`config.mk`:
```
export PLATFORM = asap7
export DESIGN_NAME = sub_sample
export DESIGN_NICKNAME = d
export VERILOG_FILES = /design/src/rtl/sub_sample.sv
export SDC_FILE = /design/constraint.sdc
export NUM_CORES = 1
export LEC_CHECK = 0
export BUFFER_PORTS_ARGS = -buffer_cell BUFx2_ASAP7_75t_R
export CAP_MARGIN = 25
export CORE_MARGIN = 1
export CORE_UTILIZATION = 40
export CORNER = BC
export CTS_CLUSTER_DIAMETER = 30
export DETAILED_ROUTE_END_ITERATION = 10
export HOLD_SLACK_MARGIN = 6.0
export MAX_ROUTING_LAYER = M5
export PLACE_DENSITY = 0.66
export SLEW_MARGIN = 40
export SYNTH_ARGS = -nofsm -noshare
export SYNTH_HDL_FRONTEND = slang
export SYNTH_SLANG_ARGS = --single-unit
```
`constraint.sdc`:
```
# times in ps, capacitances in fF
create_clock -name clock -period 380 [get_ports clock]
set_clock_uncertainty 20 [all_clocks]
set_input_delay 0 -clock clock [delete_from_list [all_inputs] [get_ports clock]]
set_output_delay 0 -clock clock [all_outputs]
set_load 10 [all_outputs]
```
`src/rtl/sub_sample.sv`:
```
// Two-stage neighborhood mean: registered full-width sum, then an exact
// floor division by the constant neighborhood size.
module sub_sample #(
    parameter int NN_WIDTH          = 8,
    parameter int NEIGHBORHOOD_SIZE = 4,
    parameter int NH_VECTOR_WIDTH   = NN_WIDTH * NEIGHBORHOOD_SIZE,
    parameter int SUM_WIDTH         = NN_WIDTH + $clog2(NEIGHBORHOOD_SIZE)
) (
    input  logic                       clock,
    input  logic                       reset,
    input  logic [NH_VECTOR_WIDTH-1:0] rect_in,
    output logic [NN_WIDTH-1:0]        rect_out
);

    localparam int  LOG2_N = $clog2(NEIGHBORHOOD_SIZE);
    localparam bit  IS_POW2 =
        (NEIGHBORHOOD_SIZE & (NEIGHBORHOOD_SIZE - 1)) == 0;

    logic [SUM_WIDTH-1:0] sum_d;
    logic [SUM_WIDTH-1:0] sum_q;
    logic [NN_WIDTH-1:0]  quo_d;

    always_comb begin
        sum_d = '0;
        for (int k = 0; k < NEIGHBORHOOD_SIZE; k++) begin
            sum_d = sum_d + SUM_WIDTH'(rect_in[k*NN_WIDTH +: NN_WIDTH]);
        end
    end

    always_ff @(posedge clock or negedge reset) begin
        if (!reset) begin
            sum_q <= '0;
        end else begin
            sum_q <= sum_d;
        end
    end

    generate
        if (IS_POW2) begin : g_shift
            assign quo_d = NN_WIDTH'(sum_q >> LOG2_N);
        end else begin : g_div
            localparam logic [SUM_WIDTH:0] DIV =
                (SUM_WIDTH + 1)'(NEIGHBORHOOD_SIZE);
            logic [SUM_WIDTH:0]   rem;
            logic [SUM_WIDTH-1:0] quo_full;

            // Restoring division, one quotient bit per sum bit, MSB first
            always_comb begin
                rem      = '0;
                quo_full = '0;
                for (int i = SUM_WIDTH - 1; i >= 0; i--) begin
                    rem = {rem[SUM_WIDTH-1:0], sum_q[i]};
                    if (rem >= DIV) begin
                        rem         = rem - DIV;
                        quo_full[i] = 1'b1;
                    end
                end
            end

            assign quo_d = NN_WIDTH'(quo_full);
        end
    endgenerate

    always_ff @(posedge clock or negedge reset) begin
        if (!reset) begin
            rect_out <= '0;
        end else begin
            rect_out <= quo_d;
        end
    end

endmodule

```
==> results of run 1 <==
worst paths after layout:
check | end | slack, ps | depth (start not counted)
worst max-delay path | sum_q[8]$_DFF_PN0_ | 111 | 10
worst min-delay path | sum_q[3]$_DFF_PN0_ | 7 | 4
worst max register to register | rect_out[0]$_DFF_PN0_ | 300 | 1
worst min register to register | rect_out[6]$_DFF_PN0_ | 11 | 1
max in group asynchronous | rect_out[1]$_DFF_PN0_ | 317 | 6
min in group asynchronous | rect_out[3]$_DFF_PN0_ | 9 | 6
worst min-delay path, delay by kind of cell:
kind | cells | cell delay [ps]
adders and majority gates | 1 | 22
buffers and inverters | 2 | 24
xor gates and xnor gates | 1 | 25
power groups by stage:
stage | clock, W | sequential (W) | combinational, W
final | 0.0000279 | 0.000123 | 0.000249
after global routing | 0.0000305 | 0.000124 | 0.000259
after CTS | 0.0000291 | 0.000123 | 0.000250
after detailed placement | 0 | 0.000125 | 0.000240
after global placement | 0 | 0.000125 | 0.000237
after floorplan | 0 | 0.000124 | 0.000202
layout make-up:
cell class / count / area (sq um)
Fill cell: 232 / 16.7
Multi-Input combinational cell: 58 / 8.50
Sequential cell: 16 / 6.07
Timing Repair Buffer: 58 / 4.23
Inverter: 42 / 1.84
Tap cell: 46 / 1.34
Tie cell: 16 / 0.700
Clock buffer: 3 / 0.219
placed cells by master, fill, tap and decap left out, drive strengths merged:
master	count
DFFASRHQN	16
OA22	2
TIEHI	16
NOR2	1
NAND2	4
OR2	2
AND4	1
MAJ	1
OA21	3
OR4	1
INV	42
XNOR2	7
OAI22	1
AO22	1
FA	16
XOR2	5
OR3	1
AND2	2
AOI21	1
AO21	3
OA211	3
BUF	61
AO221	3
layer usage:
layer / track usage / routed length, um / share of wire
M3: 0.103 / 124 / 0.51
M4: 0.0186 / 25 / 0.10
M7: - / 0 / 0
M2: 0.0947 / 73 / 0.30
M6: - / 0 / 0
M5: 0.0321 / 20 / 0.082
per-stage QoR:
step	total power [W]	util	setup slack, ps
2_1_floorplan	0.000326	-	121
3_3_place_gp	0.000362	0.542	95.2
5_1_grt	0.000414	0.578	102
4_1_cts	0.000402	0.578	112
3_5_place_dp	0.000365	0.542	91.4
6_report	0.000400	0.578	111
sequential cells by signal (all words and copies together) (netlist names):
signal,flops
rect_out,8
sum_q,8
timing repair:
item                                    in CTS  in global routing
endpoints found under the setup margin       0                  0
endpoints found under the hold margin       20                  0
hold buffers                                17                  0
cell families (layout without fill, tap and decap cells):
family | Yosys count | in the layout | synth area share
XOR/XNOR | 12 | 12 | 0.118
adder cells (fa/ha/maj) | 17 | 17 | 0.205
other | 1 | 16 | 0.00265
AND/OR/NAND/NOR | 12 | 12 | 0.0670
buffers and inverters | 43 | 103 | 0.116
AO/OA/AOI/OAI | 17 | 17 | 0.123
flip-flops | 16 | 16 | 0.367
==> metrics.md, run 1 <==
| Metric | Value |
|---|---|
| Run status | `completed` |
| Tmin final | `~270 ps` |
| Switching Fraction | `0.413` |
| CP startpoint kind | `input port` |
| Commonest cells in the netlist | `INVx1, DFFASRHQNx1, FAx1` |
| Top_reg_cell synth | `DFFASRHQNx1` |
| Ports | `42` |
| #FFs+latches synth | `16` |
| CTS sink cnt | `16` |
| Clock Latency Late Sink | `30 ps` |
| Max Clk Rate | `3720 MHz` |
| Vias in the first global route | `approximately 1.2k` |
| Power per cell area | `~17000 nW/um^2` |
| CP max stage delay | `89 ps` |
| Comb pwr share | `0.623` |
| Resized Gates After CTS | `0` |
| Peak supply drop | `3970 uV` |
| Via count | `1117` |
| Crit end category | `flip-flop` |
| Pin count of the biggest net entering global routing | `17` |
| Non-filler cells in the finished layout | `roughly 240` |
| Flop pwr share | `0.308` |
| HPWL after DPL | `between 200 and 250 um` |
| Pint | `0.000235 W` |
| Gr ovfl total | `0` |
| Data arrival time of the critical path | `~270 ps` |
| Die area | `71.0 sq um` |
| First-pass GRT wire length | `463 um` |
| Num CTS Buffers | `3` |
| Cell area after synthesis | `16.5 sq um` |
| CP startpoint | `rect_in[14]` |
| Placer congestion estimate | `between 0.5 and 0.6` |
| Final period util | `0.708` |
| Worst Path Max Fanout | `6` |
| Share of cells above drive strength 1 | `0.435` |
| Psw | `0.000165 W` |
| Crit path max-delay cell type | `FAx1` |
| Gr usage total | `0.0659` |
| Critical path required time | `377 ps` |
| CORE AREA | `39.6 sq um` |
| Post-synthesis cell type count | `25` |
| Yosys Warn Count | `1` |
| Pleak | `11.6 nW` |
| Top cells by area, synth | `DFFASRHQNx1, FAx1, INVx1` |
| Final Max Tran Viols | `0` |
| Antenna diodes | `0` |
| Cell count after synthesis | `around 120` |
| Slew @ Worst Pin | `117 ps` |
| Avg Cell Area, Syn | `0.140 sq um` |
| Setup violations, final | `0` |
| Site row count | `23` |
| Post-synthesis sequential area ratio | `0.367` |
| Placed cells | `219` |
| # port buffers | `41` |
| Worst-path cell chain | `BUFx2 > FAx1 > INVx1 > FAx1 > XOR2x2 > AND4x1 > INVx1 > OA21x2 > XNOR2x1 > BUFx2` |
| Chip height | `8.43 um` |
| DP Area | `roughly 21 sq um` |
| Final Hold Vio Count | `0` |
| Die X | `8.43 um` |
| Setup TNS after final layout | `0 ps` |
| Wire per inst | `around 1.0 um` |
| Clk pin slew, worst setup/hold paths | `18 ps` |
| Detailed-route wire length | `243 um` |
| FFs w/ async S/R, synth | `1.00` |
| Initial core utilization | `0.418` |
| Post-route cell area | `between 20 and 25 sq um` |
| Rel. slew slack | `0.633` |
| Clk pwr share | `0.070` |
| Area Growth Syn to Fin | `38.4%` |
| Final antenna-violating net count | `0` |
| Vias per inst | `4.67` |
| Most frequent cell after synthesis | `INVx1` |
| Max-cap violation count | `0` |
| Crit Path Class | `input port to flip-flop` |
| Crit path buf inv count | `4` |
| CTS max path bufs | `2` |
| Final hold slack | `roughly 7.5 ps` |
| Unrepaired setup endpoints after global routing | `false` |
| CTS root buf | `BUFx2` |
| Final #Nets | `245` |
| Post-synth top area share | `0.367` |
| CTS tree | `done` |
| Hold Crit Start | `rect_in[26]` |
| DR iter-0 viols | `8` |
| DRC violations left | `0` |
| Yosys top cell by area | `DFFASRHQNx1` |
| Reg2Reg Launch Point | `sum_q[2]$_DFF_PN0_` |
| Critical path's top delay family | `adder cells` |
| Hold Path Class | `input port to flip-flop` |
| Drt pass-1 iters | `2` |
| H-tree depth | `1` |
| Setup bufs post-CTS | `0` |
No activity file was read; power rests on OpenSTA's default activity.
==> run 2, diff against run 1 <==
ABC_AREA = 1   (was not set)
clock period = 270 ps   (was 380 ps; I/O delays follow)
==> run 2 against run 1 <==
Sequential share of layout area decreased by 1.7 points. Highest routed layer unchanged. Total power is 54% higher. Via count hardly changed. Synthesized cell count rose by 6.8%. Die area increased by 2.3%.
==> metrics.md, run 2 <==
| Metric | Value |
|---|---|
| Run status | `completed` |
| Max Clk Rate | `4030 MHz` |
| Cell depth of the worst hold path | `4 (unchanged)` |
| Placer congestion estimate | `0.530 (-4.9%)` |
| Worst r2r dst | `rect_out[4]$_DFF_PN0_` |
| Vias in the first global route | `1324 (+9.2%)` |
| Switching Fraction | `0.433 (+0.0200)` |
| Flop pwr share | `0.279 (-0.029)` |
| Top Registers | `rect_out x8, sum_q x8` |
| Pin count of the biggest net entering global routing | `17 (unchanged)` |
| Ports | `42 (unchanged)` |
| Share of cells above drive strength 1 | `0.393 (-0.0427)` |
| Final Hold Vio Count | `0 (unchanged)` |
| Gr ovfl total | `0 (unchanged)` |
| Pleak | `12.4 nW (+7.0%)` |
| Detailed-route wire length | `239 um (-1.6%)` |
| Rel. slew slack | `0.713 (+0.0801)` |
| Clock Latency Late Sink | `31 ps (about the same)` |
| R2R setup slack | `189 ps (-111 ps)` |
| Die area | `72.7 sq um (+2.3%)` |
| DR iter-0 viols | `16 (+8)` |
| M3 wire len | `125 um (+0.81%)` |
| CTS sink cnt | `16 (unchanged)` |
| Final #Nets | `265 (+8.2%)` |
| Most frequent cell after synthesis | `INVx1` |
| Initial core utilization | `0.423 (+0.00533)` |
| Antenna diodes | `0 (unchanged)` |
| Area Growth Syn to Fin | `43.6%` |
| Slew @ Worst Pin | `91.7 ps (-25.6 ps)` |
| Clk pin slew, worst setup/hold paths | `19 ps (about the same)` |
| Chip height | `8.52 um (+1.1%)` |
| Yosys Warn Count | `1 (unchanged)` |
| Top_reg_cell synth | `DFFASRHQNx1` |
| Data arrival time of the critical path | `246 ps (-20 ps)` |
| CTS max path bufs | `2 (unchanged)` |
| Worst Hold End | `sum_q[3]$_DFF_PN0_` |
| Site row count | `23 (unchanged)` |
| Gr usage total | `0.0649 (-0.00104)` |
| Worst reg2reg path depth | `1 (unchanged)` |
| Die X | `8.52 um (+1.1%)` |
| CTS root buf | `BUFx2` |
| Post-synthesis sequential area ratio | `0.356 (-0.0107)` |
| Most frequent cells in the layout | `BUFx2, INVx1, FAx1, DFFASRHQNx1, TIEHIx1` |
| Avg Cell Area, Syn | `0.135 sq um (-3.5%)` |
| Critical path's top delay family | `adder cells` |
| # port buffers | `41 (unchanged)` |
| Total power | `0.000616 W (+54%)` |
| Final antenna-violating net count | `0 (unchanged)` |
| Worst-path cell chain | `BUFx2 > BUFx2 > INVx1 > FAx1 > INVx1 > FAx1 > XOR2x1 > NOR2x2 > NAND2x1 > OAI21x1 > XOR2x1 > BUFx2` |
| Reg2Reg Launch Point | `sum_q[6]$_DFF_PN0_` |
| M2 wire length | `73 um (unchanged)` |
| Commonest non-fill, non-tap cell in the layout | `BUFx2` |
| Crit path buf inv count | `5 (+1)` |
| Most frequent CP cell | `BUFx2` |
| HPWL after DPL | `223 um (+1.2%)` |
| Power per cell area | `25200 nW/um^2 (+44%)` |
| Unrepaired setup endpoints after global routing | `false` |
| CP max stage delay | `73 ps (-16 ps)` |
| Cell count after synthesis | `126 (+6.8%)` |
| DRC violations left | `0 (unchanged)` |
| Hold Crit Start | `rect_in[27]` |
| Peak supply drop | `6190 uV (+56%)` |
| Yosys top cell by area | `DFFASRHQNx1` |
| CORE AREA | `40.2 sq um (+1.7%)` |
| First-pass GRT wire length | `462 um (-0.22%)` |
| Uppermost routed layer | `M5` |
| Setup violations, final | `0 (unchanged)` |
| Comb pwr share | `0.627 (+0.004)` |
| Clk pwr share | `0.094 (+0.024)` |
| CP startpoint kind | `input port` |
| Commonest cells in the netlist | `INVx1, DFFASRHQNx1, FAx1` |
| FFs w/ async S/R, synth | `1.00 (unchanged)` |
| Wire per inst | `0.919 um (-9.6%)` |
| #FFs+latches synth | `16 (unchanged)` |
| Crit Path Class | `input port to flip-flop` |
| Pint | `0.000349 W (+49%)` |
| Top cells by area, synth | `DFFASRHQNx1, FAx1, INVx1` |
| Vias per inst | `4.29 (-8.2%)` |
| Max-cap violation count | `0 (unchanged)` |
| Routed M4 length | `23 um (-8.0%)` |
| Final hold slack | `7.70 ps (+0.212 ps)` |
| Post-synthesis cell type count | `20 (-20%)` |
| Post-synth top area share | `0.356 (-0.0107)` |
| Final Max Tran Viols | `0 (unchanged)` |
| Via count | `1116 (-0.090%)` |
| Crit path max-delay cell type | `FAx1` |
| Resized Gates After CTS | `0 (unchanged)` |
| Worst Path Max Fanout | `3 (-3)` |
| Psw | `0.000267 W (+62%)` |
| Critical path required time | `269 ps (-109 ps)` |
| CTS tree | `done` |
| Num CTS Buffers | `3 (unchanged)` |
| Hold Path Class | `input port to flip-flop` |
| Tmin final | `248 ps` |
| Crit end category | `flip-flop` |
| H-tree depth | `1 (unchanged)` |
| Final period util | `0.918` |
| Drt pass-1 iters | `2 (unchanged)` |
| Cell area after synthesis | `17.0 sq um (+3.0%)` |
[run 2: changes by cell type after synthesis, sizes merged, moves of 3 or more]
cell	change
OA21	-3
AOI21	+3
AO221	-3
INV	+5
OAI21	+8
OA211	-3
NAND2	+4
NOR2	+6
[run 2: cell families after synthesis]
group	count (synthesis)	share of synthesized area
other	1	0.00257
buffers and inverters	47	0.122
XOR/XNOR	12	0.119
AO/OA/AOI/OAI	14	0.0959
AND/OR/NAND/NOR	19	0.105
flip-flops	16	0.356
adder cells (fa/ha/maj)	17	0.199
[run 2: power groups by stage]
stage | combinational, W | sequential [W] | clock (W)
after floorplan | 0.000294 | 0.000174 | 0
after global placement | 0.000346 | 0.000174 | 0
after detailed placement | 0.000350 | 0.000175 | 0
after CTS | 0.000390 | 0.000172 | 0.0000596
after global routing | 0.000403 | 0.000174 | 0.0000630
final | 0.000386 | 0.000172 | 0.0000578
[run 2: worst max path at each step]
stage / from / slack, ps / depth (start not counted) / end
after floorplan: rect_in[14] / 29 / 7 / sum_q[7]$_DFF_PN0_
after global placement: rect_in[2] / 4 / 9 / sum_q[7]$_DFF_PN0_
after detailed placement: rect_in[2] / -2 / 9 / sum_q[7]$_DFF_PN0_
after CTS: rect_in[23] / 22 / 12 / sum_q[8]$_DFF_PN0_
after global routing: rect_in[23] / 15 / 12 / sum_q[8]$_DFF_PN0_
final: rect_in[23] / 22 / 12 / sum_q[8]$_DFF_PN0_
[run 2: final cells by class]
| type | instances | area, sq um |
|---|---|---|
| fill | 229 | 15.8 |
| tap | 46 | 1.34 |
| clock buffer | 4 | 0.394 |
| sequential | 16 | 6.07 |
| tie | 16 | 0.700 |
| multi-input combinational | 62 | 8.85 |
| inverter | 47 | 2.07 |
| timing repair buffer | 69 | 5.03 |
[run 2: repair_timing]
item / CTS / global route
hold buffers: 28 / 0
setup buffers: 0 / 0
hold endpoints to repair: 23 / 0
[run 2: metal layers]
metal | GRT usage | up-vias
M1 | - | 464
M2 | 0.0870 | 584
M3 | 0.110 | 47
M4 | 0.0225 | 21
M5 | 0.0236 | 0
M6 | - | 0
M7 | - | -
[run 2: through the flow]
stage | instances | utilization | TNS [ps] | setup slack (ps) | area, sq um
6_report | 260 | 0.608 | 0 | 22.2 | 24.5
5_1_grt | 260 | 0.608 | 0 | 14.8 | 24.5
4_1_cts | 260 | 0.608 | 0 | 22.4 | 24.5
3_5_place_dp | 228 | 0.547 | -1.76 | -1.76 | 22.0
3_3_place_gp | 228 | 0.547 | 0 | 3.58 | 22.0
2_1_floorplan | 141 | - | 0 | 29.4 | 17.7
